==> src/rtl/imem_loader_if.sv <==
// imem_loader_if: host-to-loader byte stream, valid/ready handshake.
// master = host side (drives in_valid/in_data), slave = loader side (drives in_ready).
interface imem_loader_if;
   logic       in_valid;
   logic [7:0] in_data;
   logic       in_ready;

   modport master (
      output in_valid,
      output in_data,
      input  in_ready
   );

   modport slave (
      input  in_valid,
      input  in_data,
      output in_ready
   );
endinterface

==> src/rtl/imem_loader.sv <==
// imem_loader: packs a byte stream (count, words, xor checksum) into 32-bit
// instruction-memory writes and releases core_rst only after a verified load.
// Ports: clk, rst (sync, active high), start; bs (byte stream, slave);
//   mem_we/mem_addr/mem_wdata (imem write); core_rst, busy, done, err, words_loaded.
module imem_loader #(
   parameter int ADDR_W = 10
) (
   input  logic              clk,
   input  logic              rst,
   input  logic              start,
   imem_loader_if.slave      bs,
   output logic              mem_we,
   output logic [ADDR_W-1:0] mem_addr,
   output logic [31:0]       mem_wdata,
   output logic              core_rst,
   output logic              busy,
   output logic              done,
   output logic              err,
   output logic [ADDR_W:0]   words_loaded
);

   typedef enum logic [2:0] {
      S_IDLE,
      S_CNT_HI,
      S_CNT_LO,
      S_DATA,
      S_CHECK,
      S_DONE,
      S_ERR
   } state_t;

   localparam logic [16:0] MAX_N = 17'(2**ADDR_W);

   state_t      state_q;
   state_t      state_d;
   logic [15:0] cnt_q;
   logic [1:0]  byte_idx_q;
   logic [23:0] word_q;
   logic [7:0]  chk_q;

   logic        hs;
   logic        restart;
   logic        last_word;
   logic [15:0] n_rx;
   logic [16:0] wl_next;

   assign bs.in_ready = busy;
   assign hs          = bs.in_valid & busy;
   assign n_rx        = {cnt_q[15:8], bs.in_data};

   // words_loaded already counts every finished word when the next
   // word's 4th byte arrives (writes are at least 4 cycles apart).
   assign wl_next   = 17'(words_loaded) + 17'd1;
   assign last_word = (byte_idx_q == 2'd3) &&
                      (wl_next == {1'b0, cnt_q});

   assign restart = start &&
                    (state_q == S_IDLE ||
                     state_q == S_DONE ||
                     state_q == S_ERR);

   // state register
   always_ff @(posedge clk) begin
      if (rst) begin
         state_q <= S_IDLE;
      end else begin
         state_q <= state_d;
      end
   end

   // next state and state-decoded outputs
   always_comb begin
      state_d  = state_q;
      busy     = 1'b0;
      done     = 1'b0;
      err      = 1'b0;
      core_rst = 1'b1;
      unique case (state_q)
         S_IDLE: begin
            if (start) state_d = S_CNT_HI;
         end
         S_CNT_HI: begin
            busy = 1'b1;
            if (hs) state_d = S_CNT_LO;
         end
         S_CNT_LO: begin
            busy = 1'b1;
            if (hs) begin
               if ({1'b0, n_rx} > MAX_N) begin
                  state_d = S_ERR;
               end else if (n_rx == 16'd0) begin
                  state_d = S_CHECK;
               end else begin
                  state_d = S_DATA;
               end
            end
         end
         S_DATA: begin
            busy = 1'b1;
            if (hs && last_word) state_d = S_CHECK;
         end
         S_CHECK: begin
            busy = 1'b1;
            if (hs) begin
               if (bs.in_data == chk_q) begin
                  state_d = S_DONE;
               end else begin
                  state_d = S_ERR;
               end
            end
         end
         S_DONE: begin
            done     = 1'b1;
            core_rst = 1'b0;
            if (start) state_d = S_CNT_HI;
         end
         S_ERR: begin
            err = 1'b1;
            if (start) state_d = S_CNT_HI;
         end
         default: begin
            state_d = S_IDLE;
         end
      endcase
   end

   // datapath: count, word packing, checksum, write strobe
   always_ff @(posedge clk) begin
      if (rst) begin
         cnt_q        <= '0;
         byte_idx_q   <= '0;
         word_q       <= '0;
         chk_q        <= '0;
         mem_we       <= 1'b0;
         mem_addr     <= '0;
         mem_wdata    <= '0;
         words_loaded <= '0;
      end else begin
         mem_we <= 1'b0;
         if (mem_we) begin
            words_loaded <= words_loaded + (ADDR_W+1)'(1);
         end
         if (restart) begin
            words_loaded <= '0;
            chk_q        <= '0;
            byte_idx_q   <= '0;
         end
         if (hs) begin
            unique case (state_q)
               S_CNT_HI: begin
                  cnt_q[15:8] <= bs.in_data;
                  chk_q       <= chk_q ^ bs.in_data;
               end
               S_CNT_LO: begin
                  cnt_q[7:0] <= bs.in_data;
                  chk_q      <= chk_q ^ bs.in_data;
               end
               S_DATA: begin
                  chk_q      <= chk_q ^ bs.in_data;
                  byte_idx_q <= byte_idx_q + 2'd1;
                  if (byte_idx_q == 2'd3) begin
                     mem_we    <= 1'b1;
                     mem_addr  <= words_loaded[ADDR_W-1:0];
                     mem_wdata <= {word_q, bs.in_data};
                  end else begin
                     word_q <= {word_q[15:0], bs.in_data};
                  end
               end
               default: begin
               end
            endcase
         end
      end
   end

endmodule

==> src/flat_wrapper.sv <==
// flat-port wrapper written by rule: the top's interface ports become plain ports
module imem_loader_flat 
#(
   parameter int ADDR_W = 10
)
  (clk, rst, start, mem_we, mem_addr, mem_wdata, core_rst, busy, done, err, words_loaded, bs_in_valid, bs_in_data, bs_in_ready);
  imem_loader_if bs_i ();
  input  logic clk;
  input  logic rst;
  input  logic start;
  output logic mem_we;
  output logic [ADDR_W-1:0] mem_addr;
  output logic [31:0] mem_wdata;
  output logic core_rst;
  output logic busy;
  output logic done;
  output logic err;
  output logic [ADDR_W:0] words_loaded;
  input wire logic [$bits(bs_i.in_valid)-1:0] bs_in_valid;
  input wire logic [$bits(bs_i.in_data)-1:0] bs_in_data;
  output wire logic [$bits(bs_i.in_ready)-1:0] bs_in_ready;
  assign bs_i.in_valid = bs_in_valid;
  assign bs_i.in_data = bs_in_data;
  assign bs_in_ready = bs_i.in_ready;
  imem_loader #(.ADDR_W(ADDR_W)) u_core (.clk(clk), .rst(rst), .start(start), .bs(bs_i), .mem_we(mem_we), .mem_addr(mem_addr), .mem_wdata(mem_wdata), .core_rst(core_rst), .busy(busy), .done(done), .err(err), .words_loaded(words_loaded));
endmodule
==> config.mk <==
export PLATFORM = ihp-sg13g2
export DESIGN_NAME = imem_loader_flat
export DESIGN_NICKNAME = d
export VERILOG_FILES = /design/src/rtl/imem_loader_if.sv /design/src/rtl/imem_loader.sv /design/src/flat_wrapper.sv
export SDC_FILE = /design/constraint.sdc
export NUM_CORES = 1
export LEC_CHECK = 0
export ABC_AREA = 1
export BUFFER_PORTS_ARGS = -buffer_cell sg13g2_buf_2
export CAP_MARGIN = 20
export CORE_ASPECT_RATIO = 1.4
export CORE_MARGIN = 35
export CORE_UTILIZATION = 52
export CTS_BUF_LIST = sg13g2_buf_16
export DETAILED_ROUTE_END_ITERATION = 12
export HOLD_SLACK_MARGIN = 0.1
export PLACE_DENSITY = 0.9
export SLEW_MARGIN = 20
export SYNTH_ARGS = -nofsm -noshare
export SYNTH_HDL_FRONTEND = slang
export SYNTH_SLANG_ARGS = --single-unit
==> constraint.sdc <==
create_clock -name clk -period 1.6 [get_ports clk]
set_input_delay 0.24 -clock clk [delete_from_list [all_inputs] [get_ports clk]]
set_output_delay 0.24 -clock clk [all_outputs]
set_load 0.01 [all_outputs]
## Word-level counts from Yosys, hierarchy flattened

Index checks and enable logic that the tools add are counted.

| storage, ports and cells | value |
|---|---|
| output and inout bits | 59 |
| logic and storage cells | 70 |
| bits in registers | 107 |
| input bits | 12 |

| operators by class | value |
|---|---|
| multiplexer cells | 20 |
| equality and inequality tests | 14 |
| reductions and logical operators | 17 |
| order comparisons | 1 |
| $add $sub $neg | 3 |
| bitwise operators | 5 |

Operator list:

| kind | number |
|---|---|
| $mux 8 | 3 |
| $mux 3 | 7 |
| $eq 17x16->1 | 1 |
| $gt 16x11->1 const B | 1 |
| $logic_not 16->1 | 1 |
| $pmux 3 s5 | 1 |
| $add 11x1->12 const B | 1 |
| $add 11x1->11 const B | 1 |
| $ne 2x1->1 const B | 5 |
| $eq 3x3->1 const B | 3 |
| $reduce_or 3->1 | 3 |
| $eq 8x8->1 | 1 |
| $mux 2 | 4 |
| $xor 8x8->8 | 1 |
| $eq 3x2->1 const B | 2 |
| $reduce_and 3->1 | 2 |
| $mux 1 | 5 |
| $reduce_and 5->1 | 1 |
| $reduce_and 2->1 | 2 |
| $reduce_or 4->1 | 1 |
| $eq 3x1->1 const B | 1 |
| $logic_and 1x1->1 | 3 |
| $logic_not 3->1 | 1 |
| $not 1->1 | 3 |
| 5 further kinds | 6 |

## Logic depth before layout (Yosys ltp)

Gate-level depths: netlist (run 1).

| depth | value |
|---|---|
| depth after elaboration | 7 |
| depth in mapped cells | 16 |
| gate-level depth less buffers | 16 |

## Least setup slack after synthesis (run 1)

No wires, ideal clock.

| path | value |
|---|---|
| kind | register to register |
| from | reg u_core.words_loaded[0] |
| to | reg u_core.state_q[2] |
| required time | 1.480 ns |
| period minus slack after synthesis | 1.524 ns |
| library setup time | 0.120 ns |
| path slack | 0.076 ns |
| path buffers | 2 |
| arrival | 1.404 ns |
| cell stages (with the launch flop) | 16 |
| cell sequence | dfrbpq_1 > buf_8 > nand2_2 > nor3_2 > nand3_1 > nor3_2 > nand3_1 > buf_4 > xnor2_1 > nor2_2 > nor2_2 > nand2_2 > nand2_2 > nand2_2 > nand2_2 > nor2b_2 |

| on the way | value |
|---|---|
| longest elaborated chain between the ends | 6 |

RTL lines:

| item | line | RTL |
|---|---|---|
| start, declared | imem_loader.sv:19 | `output logic [ADDR_W:0] words_loaded` |
| start signal, assigned | imem_loader.sv:141 | `words_loaded <= words_loaded + (ADDR_W+1)'(1);` |
| $add 11x1->12 | imem_loader.sv:53 | `assign wl_next = 17'(words_loaded) + 17'd1;` |
| $eq 17x16->1 | imem_loader.sv:55 | `(wl_next == {1'b0, cnt_q});` |
| $logic_and 1x1->1 | imem_loader.sv:54 | `assign last_word = (byte_idx_q == 2'd3) &&` |
| $logic_and 1x1->1 | imem_loader.sv:100 | `if (hs && last_word) state_d = S_CHECK;` |
| $ne 2x1->1 (no source line) | n/a |  |
| $reduce_and 5->1 (no source line) | n/a |  |
| end signal, assigned | imem_loader.sv:67 | `state_q <= state_d;` |
| end, declared | imem_loader.sv:34 | `state_t state_q;` |

Every way passes these cells.
A chain may end at the register's enable or synchronous reset.

## Final worst setup path (run 1)

| path | value |
|---|---|
| from | reg u_core.words_loaded[1] |
| to | reg u_core.state_q[2] |

Same word-level chain as after synthesis.

==> results.json, run 1 <==
{
  "status": "complete, but fails checks",
  "violations": "max-fanout violations",
  "grt_antenna_before_repair": 0,
  "grt_setup_unrepaired": "yes",
  "io_pins": 71,
  "globalplace.congestion": 0.518,
  "r2r_slack_ns": 0.03,
  "power.density_nw_per_um2": 601,
  "core_area_sq_um": 17500,
  "rr_worst_depth": 16,
  "required_ns": 1.70,
  "detail-route-antenna-nets": 0,
  "start_kind": "register",
  "grt_max_degree": 17,
  "wl_per_cell_um": 22.2,
  "max_freq_mhz": 635,
  "finClkSkew_ns": 0.00311,
  "p_seq_share_pct": 56.3,
  "path_clk_slew_ns": 0.03,
  "syn_area_per_cell_sq_um": 15.5,
  "antenna_cells": 0,
  "setup-violations-final": 0,
  "place_hpwl_um": 14400,
  "grt_overflow_total": 0,
  "leakage_nw": 429,
  "drv_fanout": 1,
  "synthSimpleGateAreaFrac_pct": 10.9,
  "max-vdd-ir-drop_mv": 9.08,
  "die_h_um": 229,
  "finalMaxSlewViolations": 0,
  "reg2reg_from": "u_core.words_loaded[1]",
  "yosys.area.top_type": "dfrbpq_1",
  "r2r_end": "u_core.state_q[2]",
  "rows": 41,
  "postLayoutCoreUtil_pct": 67.5,
  "design_area_sq_um": 11800,
  "synth_area_sq_um": 9340,
  "internal-power_mw": 5.74,
  "max-slew-margin-rel_pct": 91.0,
  "drt_iter0_drc": 328,
  "ys_types": 27,
  "initial_utilization_pct": 53.4,
  "maxCapViolCount": 0,
  "yosysWarnings": 1,
  "fp.dieArea_sq_um": 41900,
  "grt_pass1_wl_um": 27900,
  "num_vias": 4497,
  "arrival_ns": 1.67,
  "grt_pass1_vias": 4271,
  "cts.path.max_buffers": 2,
  "finalHoldViolations": 0,
  "tritoncts": "built",
  "port-buffer-count": 70,
  "synthMuxAreaShare_pct": 0,
  "combinationalPowerShare_pct": 11.4,
  "worst_slew_pin_slew_ns": 0.225,
  "cts_max_level": 4,
  "taps": 0,
  "ys_seq_area_share_pct": 56.1,
  "ys.flop_type": "dfrbpq_1",
  "period_share_pct": 98.4,
  "synth_comb_area_leader": "compound AO/OA/AOI/OAI gates",
  "dr.pass1.iters": 5,
  "track_usage_pct": 5.84,
  "hold_depth": 2,
  "hp-start": "rst",
  "cts.sinks": 107,
  "cts_buffers": 17,
  "critPathMaxFanout": 4,
  "synth-seq-cells": 107,
  "finalPower_mw": 7.09,
  "synth_compound_area_share_pct": 20.1,
  "criticalPathCategory": "reg -> reg",
  "drive_gt1_share_pct": 16.1,
  "die_x_um": 183,
  "synthTopCellsByArea": "dfrbpq_1 (56%), a21oi_1 (10%), o21ai_1 (9.5%)",
  "synthCells": 604,
  "syn_to_final_growth_pct": 26.3,
  "cts_root_buf": "buf_16",
  "vias_per_cell": 5.44,
  "pwr-share-clk_pct": 32.3,
  "wl_um": 18400,
  "p_sw_share_pct": 19.1,
  "min_path_type": "in -> reg",
  "final_nets": 835,
  "switching_power_mw": 1.35,
  "post-route-min-period_ns": 1.57,
  "cp-end-kind": "register",
  "synth_top_area_share_pct": 56.1,
  "synth_xor_area_share_pct": 2.80,
  "postPlaceCellArea_sq_um": 10900,
  "synth_common_cells": "a21oi_1 (107), dfrbpq_1 (107), inv_1 (107)",
  "min_to": "u_core.mem_we",
  "drc": 0,
  "clk_latency_ns": 0.21
}
critical path, stage by stage, from the launching register on:
cell and delay, ns:
dfrbpq_2 0.20, nand2_2 0.08, nor3_2 0.11, nand3_1 0.14
buf_2 0.13, nand2_1 0.06, nand2_2 0.06, nand2_1 0.04
nand2_1 0.05, nor2_1 0.05, nor2b_2 0.11, nor2b_2 0.13
nand2_2 0.06, nand2_2 0.04, nand2_2 0.07, nand2_2 0.04
nor2b_2 0.09
area by class of cell:
| cell class | count | area, sq um |
|---|---|---|
| clock buffers | 17 | 771 |
| clock inverters | 5 | 27.2 |
| multi-input cells | 344 | 3220 |
| inverters | 108 | 595 |
| flip-flops and latches | 107 | 5250 |
| tie cells | 107 | 777 |
| repair buffers | 138 | 1160 |
| fillers | 833 | 5680 |
what timing repair did:
item / 4_1_cts / 5_1_grt
pin swaps: 0 / 2
hold buffers: 0 / 0
setup buffers: 3 / 2
setup endpoints to repair: 3 / 45
resized for setup: 5 / 22
stage by stage:
stage                     TNS [ns]  std cells  setup WS, ns  hold slack [ns]
after floorplan                  0        710        0.0763            0.266
after global placement           0        798        0.0356            0.275
after detailed placement   -0.0262        799       -0.0262            0.277
after CTS                        0        824       0.00210            0.133
after global routing        -0.136        826       -0.0610            0.126
final                            0        826        0.0256            0.153
sequential cells by signal, summed over array words and instances, names as in the netlist:
name,count
u_core.mem_wdata,32
u_core.word_q,24
u_core.cnt_q,16
u_core.words_loaded,11
u_core.mem_addr,10
u_core.chk_q,8
u_core.state_q,3
u_core.byte_idx_q,2
u_core.mem_we,1
layout by cell type, fill, tap and decap left out, types with 8 or more instances in the layout:
| cell type | instances |
|---|---|
| dfrbpq_1 | 102 |
| a21oi_1 | 105 |
| buf_1 | 57 |
| inv_1 | 109 |
| tiehi | 107 |
| xnor2_1 | 10 |
| xor2_1 | 8 |
| nand2_2 | 13 |
| buf_16 | 17 |
| nand3_1 | 19 |
| o21ai_1 | 98 |
| nor2_1 | 14 |
| buf_2 | 79 |
| nand2_1 | 43 |
power groups by stage:
stage          Combinational [mW]  Clock [mW]  Sequential [mW]
4_1_cts                     0.772        2.32             3.99
3_5_place_dp                0.761           0             4.01
2_1_floorplan               0.566           0             3.98
5_1_grt                     0.898        2.41             4.00
6_report                    0.812        2.29             3.99
3_3_place_gp                0.733           0             4.01
how the worst max path moves through the flow:
stage | from | to | slack [ns] | cells after the start
finish | u_core.words_loaded[1] | u_core.state_q[2] | 0.03 | 16
CTS | u_core.state_q[1] | u_core.state_q[2] | 0.002 | 16
floorplan | u_core.words_loaded[0] | u_core.state_q[2] | 0.08 | 15
global placement | u_core.state_q[1] | u_core.state_q[2] | 0.04 | 16
global route | u_core.words_loaded[1] | u_core.state_q[2] | -0.06 | 15
detailed placement | u_core.state_q[1] | u_core.state_q[2] | -0.03 | 16
kinds of logic (layout without fill, tap and decap cells):
kind of cell              Yosys count  count (layout)
AOI/OAI and AO/OA                 207             207
xor gates and xnor gates           18              18
buffers and inverters             152             268
DFF                               107             107
other                               1             107
and+or+nand+nor                   119             119
per-layer routing:
layer | up-vias | GRT usage (%) | wire (um)
Metal5 | - | 0 | 0
Metal4 | 0 | 0.0210 | 1000
Metal3 | 182 | 8.05 | 7080
Metal2 | 1945 | 16.2 | 10300
Metal1 | 2370 | - | -
(Power assumes the default switching activity.)
==> inputs of run 2 (changes only) <==
- RECOVER_POWER: unset -> 100
- SLEW_MARGIN: 20 -> 0
==> run 2 against run 1 <==
Net effect:
- critical path depth did not move
- total power about the same
- non-clock buffer count is the same
- die area unchanged
- worst hold slack hardly changed
- sequential share of layout area is 0.28 points higher
- clock skew about the same
- the run still ends with max-fanout violations unresolved
- clock-buffer cell count stayed put
- wire length decreased by 0.17%
- first-iteration DRC count fell by 1.5%
==> results.json, run 2 (synthesized netlist as in run 1, its figures left out) <==
{
  "status": "complete, but fails checks",
  "violations": "max-fanout violations",
  "place_hpwl_um": 14400,
  "postPlaceCellArea_sq_um": 10900,
  "finalMaxSlewViolations": 0,
  "finalHoldViolations": 0,
  "fp.dieArea_sq_um": 41900,
  "post-route-min-period_ns": 1.58,
  "hold_ws_ns": 0.153,
  "wl_um": 18300,
  "period_share_pct": 98.8,
  "design_area_sq_um": 11700,
  "cts_buffers": 17,
  "cp_slowest_cell": "dfrbpq_2",
  "criticalPathCategory": "reg -> reg",
  "grt_pass1_wl_um": 27900,
  "critPathMaxFanout": 4,
  "leakage_nw": 429,
  "syn_to_final_growth_pct": 25.6,
  "drive_gt1_share_pct": 11.3,
  "clk_latency_ns": 0.21,
  "max_flop_register": "u_core.mem_wdata",
  "tritoncts": "built",
  "path_clk_slew_ns": 0.03,
  "arrival_ns": 1.68,
  "max-slew-margin-rel_pct": 91.0,
  "drc": 0,
  "globalplace.congestion": 0.518,
  "die_h_um": 229,
  "largest_reg_flops": 32,
  "dr.pass1.iters": 4,
  "port-buffer-count": 70,
  "cts.sinks": 107,
  "setup-violations-final": 0,
  "maxCapViolCount": 0,
  "path_common_cell": "nand2_2",
  "taps": 0,
  "detail-route-antenna-nets": 0,
  "worst_slew_pin_slew_ns": 0.226,
  "grt_pass1_vias": 4271,
  "antenna_cells": 0,
  "wl_per_cell_um": 22.2,
  "dp_cells": 799,
  "min_path_type": "in -> reg",
  "layout_common_cells": "inv_1 (109), tiehi (107), a21oi_1 (105)",
  "die_x_um": 183,
  "fin_cells": 826,
  "initial_utilization_pct": 53.4,
  "crit_chain": "nand2_2 -> nor3_2 -> nand3_1 -> buf_2 -> nand2_1 -> nand2_2 -> nand2_1 -> nand2_1 -> nor2_1 -> nor2b_2 -> nor2b_2 -> nand2_2 -> nand2_2 -> nand2_2 -> nand2_2 -> nor2b_2",
  "max-vdd-ir-drop_mv": 9.08,
  "grt_overflow_total": 0,
  "grt_antenna_before_repair": 0,
  "cp-end-kind": "register",
  "core_area_sq_um": 17500,
  "grt_setup_unrepaired": "yes",
  "top_regs": "u_core.mem_wdata: 32 flops, u_core.word_q: 24 flops, u_core.cnt_q: 16 flops",
  "max_freq_mhz": 633,
  "cts.path.max_buffers": 2,
  "path_buf_inv": 1,
  "final_common_cell": "inv_1",
  "num_vias": 4497,
  "slowest_delay_ns": 0.20,
  "rows": 41,
  "io_pins": 71,
  "power.density_nw_per_um2": 604,
  "cts_max_level": 4,
  "drv_fanout": 1,
  "path_delay_family": "simple AND/OR/NAND/NOR gates",
  "grt_max_degree": 17,
  "track_usage_pct": 5.84,
  "finClkSkew_ns": 0.00321,
  "tns_ns": 0,
  "required_ns": 1.70,
  "cts_root_buf": "buf_16",
  "drt_iter0_drc": 323,
  "start_kind": "register",
  "final_nets": 835,
  "vias_per_cell": 5.44
}
run 2: cell types whose count changed in the layout (fill, tap and decap cells not counted):
| cell | before | now |
|---|---|---|
| buf_1 | 57 | 97 |
| buf_2 | 79 | 39 |
run 2: worst reg2reg max path, delay by kind of cell (launching register included):
kind / cells / stage delay, ns
and+or+nand+nor: 15 / 1.15
DFF: 1 / 0.20
buffers and inverters: 1 / 0.13
run 2: path summary, 6_finish.rpt:
check	slack, ns	cells past startpoint	startpoint	end
hold reg to reg	0.28	2	u_core.mem_wdata[15]	u_core.mem_wdata[15]
setup reg to reg	0.02	16	u_core.words_loaded[1]	u_core.state_q[2]
setup / recovery	0.02	16	u_core.words_loaded[1]	u_core.state_q[2]
hold / removal	0.15	2	rst	u_core.mem_we
run 2: layout make-up:
class	instances	area (sq um)
Clock buffer	17	771
Clock inverter	5	27.2
Fill cell	843	5750
Inverter	108	595
Multi-Input combinational cell	344	3220
Sequential cell	107	5250
Tie cell	107	777
Timing Repair Buffer	138	1090
run 2: layer usage:
layer,wire length [um],global-route usage [%],up-vias
Metal4,913,0.0210,0
Metal5,0,0,-
Metal2,10400,16.2,1949
Metal3,7070,8.05,175
Metal1,-,-,2373
run 2: repair_timing:
action                     4_1_cts  5_1_grt
cloned                           0        0
setup buffers                    3        2
pin swaps                        0        2
gates resized for setup          5       22
setup endpoints to repair        3       45
hold buffers                     0        0
run 2: through the flow:
stage | setup slack [ns] | power, mW | utilization [%]
2_1_floorplan | 0.0763 | 4.55 | -
3_3_place_gp | 0.0356 | 4.74 | 62.2
3_5_place_dp | -0.0262 | 4.78 | 62.2
4_1_cts | 0.00210 | 7.08 | 67.0
5_1_grt | -0.0610 | 7.31 | 67.1
6_report | 0.0191 | 7.09 | 67.1
run 2: power breakdown:
group	internal [mW]	switching [mW]	total, mW
sequential	3.90	0.0903	3.99
combinational	0.293	0.517	0.810
clock	1.54	0.744	2.29
==> inputs of run 3 (changes only) <==
- ABC_AREA: 1 -> unset
- CORE_UTILIZATION: 52 -> 53
- CTS_CLUSTER_DIAMETER: unset -> 40
==> run 3 against run 2 <==
Net effect:
- the flow still finishes with violations (max-fanout violations)
- flip-flop and latch count unchanged
- sequential power shrank 3%
- cell count increased by 0.48%
- largest power group unchanged
==> results.json, run 3 <==
{
  "required_ns": 1.68,
  "cts.path.max_buffers": 2,
  "start_kind": "register",
  "final_nets": 839,
  "cp.depth": 6,
  "synth.most_common_cell": "nand2_1",
  "power.density_nw_per_um2": 581,
  "grt_pass1_wl_um": 32100,
  "cts_root_buf": "buf_16",
  "crit_start": "u_core.state_q[2]",
  "path_buf_inv": 2,
  "ys_types": 38,
  "leakage_nw": 472,
  "cts_buffers": 17,
  "core_area_sq_um": 18600,
  "worst_slew_pin_slew_ns": 0.346,
  "filler_cell_count": 954,
  "maxCapViolCount": 0,
  "cp_slowest_cell": "nor2b_1",
  "finalHoldViolations": 0,
  "finalMaxSlewViolations": 0,
  "path_delay_family": "simple AND/OR/NAND/NOR gates",
  "num_vias": 4787,
  "taps": 0,
  "port-buffer-count": 70,
  "path_clk_slew_ns": 0.03,
  "wl_per_cell_um": 25.2,
  "gr-usage-metal4_pct": 0,
  "grtUsagemetal3_pct": 8.57,
  "min_path_type": "in -> reg",
  "preCtsSetupSlack_ns": 0.187,
  "layout_common_cells": "nand2_1 (188), dfrbpq_1 (107), tiehi (107)",
  "multi_input_area_sq_um": 4100,
  "rows": 42,
  "max-slew-margin-rel_pct": 86.2,
  "synth_common_cells": "nand2_1 (187), dfrbpq_1 (107), a21oi_1 (100)",
  "reg2reg_from": "u_core.state_q[2]",
  "tritoncts": "built",
  "yosysWarnings": 1,
  "grt.metal2_usage_pct": 17.6,
  "period_share_pct": 90.4,
  "status": "complete, but fails checks",
  "vias_per_cell": 5.77,
  "syn_area_per_cell_sq_um": 16.0,
  "max_freq_mhz": 691,
  "critPathMaxFanout": 8,
  "cp-end-kind": "register",
  "max_flop_register": "u_core.mem_wdata",
  "top_regs": "u_core.mem_wdata: 32 flops, u_core.word_q: 24 flops, u_core.cnt_q: 16 flops",
  "antenna_cells": 0,
  "grt_setup_unrepaired": "no",
  "top_usage_layer": "Metal2",
  "criticalPathCategory": "reg -> reg",
  "grt_max_degree": 17,
  "hp-start": "bs_in_data[6]",
  "drv_fanout": 1,
  "max-vdd-ir-drop_mv": 29.3,
  "drive_gt1_share_pct": 4.70,
  "post-route-min-period_ns": 1.45,
  "tns_ns": 0,
  "setup_ws_ns": 0.153,
  "setup-violations-final": 0,
  "io_pins": 71,
  "globalplace.congestion": 0.508,
  "synthTopCellsByArea": "dfrbpq_1 (51%), nand2_1 (13%), a21oi_1 (8.9%)",
  "violations": "max-fanout violations",
  "hold_depth": 3,
  "finClkSkew_ns": 0.0103,
  "grt_antenna_before_repair": 0,
  "rr_worst_depth": 6,
  "ff_latch_area_sq_um": 5240,
  "synth_area_sq_um": 10200,
  "cts_max_level": 4,
  "arrival_ns": 1.53,
  "crit_chain": "buf_1 -> nor2b_1 -> buf_1 -> nor2b_1 -> nand3b_1 -> a21oi_1",
  "grt_overflow_total": 0,
  "synth_top_area_share_pct": 51.3,
  "synth-seq-cells": 107,
  "ys_seq_area_share_pct": 51.3,
  "track_usage_pct": 6.27,
  "synthCells": 639,
  "wl_um": 20900,
  "largest_reg_flops": 32,
  "initial_utilization_pct": 55.0,
  "place_hpwl_um": 16400,
  "clk_latency_ns": 0.22,
  "final_common_cell": "nand2_1",
  "detail-route-antenna-nets": 0,
  "yosys.area.top_type": "dfrbpq_1",
  "dr.pass1.iters": 5,
  "drt_iter0_drc": 277,
  "fp.dieArea_sq_um": 43900,
  "cts.sinks": 107,
  "drc": 0,
  "die_h_um": 234,
  "ys.flop_type": "dfrbpq_1",
  "cts_resized": 0,
  "slowest_delay_ns": 0.34,
  "postCtsSetupBuffers": 0,
  "cts_hold_buf": 0,
  "grt_pass1_vias": 4737,
  "syn_to_final_growth_pct": 16.4,
  "die_x_um": 187
}
==> run 3: cell count changes in the layout (fill, tap and decap cells not counted), moves of 10 or more <==
cell     previous run  this run
nand2_1            43       188
inv_1             109        19
o21ai_1            98        16
buf_2              39        14
nor2_1             14        34
nand2_2            13         0
nor2b_1             1        13
xor2_1              8        18
==> run 3: worst paths after layout <==
| path | end | slack (ns) |
|---|---|---|
| setup / recovery | u_core.chk_q[1] | 0.15 |
| hold reg to reg | u_core.mem_wdata[29] | 0.29 |
| setup reg to reg | u_core.chk_q[1] | 0.15 |
| hold / removal | u_core.mem_wdata[6] | 0.27 |
==> run 3: per-stage QoR <==
stage / total power, mW / cells / utilization, % / cell area [sq um] / hold WS [ns]
6_report: 6.91 / 830 / 64.0 / 11900 / 0.269
4_1_cts: 6.94 / 830 / 64.7 / 12000 / 0.245
2_1_floorplan: 4.48 / 745 / - / 11000 / 0.273
5_1_grt: 7.11 / 830 / 64.0 / 11900 / 0.269
3_5_place_dp: 4.61 / 808 / 60.4 / 11200 / 0.285
3_3_place_gp: 4.59 / 808 / 60.4 / 11200 / 0.281
==> run 3: routing by layer <==
| metal | wire length (um) | share of wire, % |
|---|---|---|
| Metal5 | 27 | 0.13 |
| Metal3 | 8000 | 38 |
| Metal2 | 12100 | 58 |
| Metal4 | 792 | 3.8 |
==> run 3: power breakdown <==
part | internal, mW | switching [mW]
clock | 1.54 | 0.770
sequential | 3.78 | 0.0761
combinational | 0.251 | 0.491
total | 5.58 | 1.34
==> run 3: final cells by class <==
type                       instances  share of cell area [%]
timing repair buffer             119                    7.53
sequential                       107                    44.0
inverter                          15                   0.701
multi-input combinational        460                    34.5
clock buffer                      17                    6.48
tie                              107                    6.53
clock inverter                     5                   0.229
==> run 3: logic make-up after synthesis <==
| logic type | share of synthesized area [%] |
|---|---|
| and+or+nand+nor | 24.5 |
| AOI/OAI and AO/OA | 11.8 |
| DFF | 51.3 |
| buffers and inverters | 8.36 |
| xor gates and xnor gates | 3.69 |
| muxes | 0.355 |
| other | 0.0710 |
==> run 3: worst min-delay path, stage by stage <==
cell and delay, ns:
buf_2 0.10, nand2_1 0.05, a21oi_1 0.05
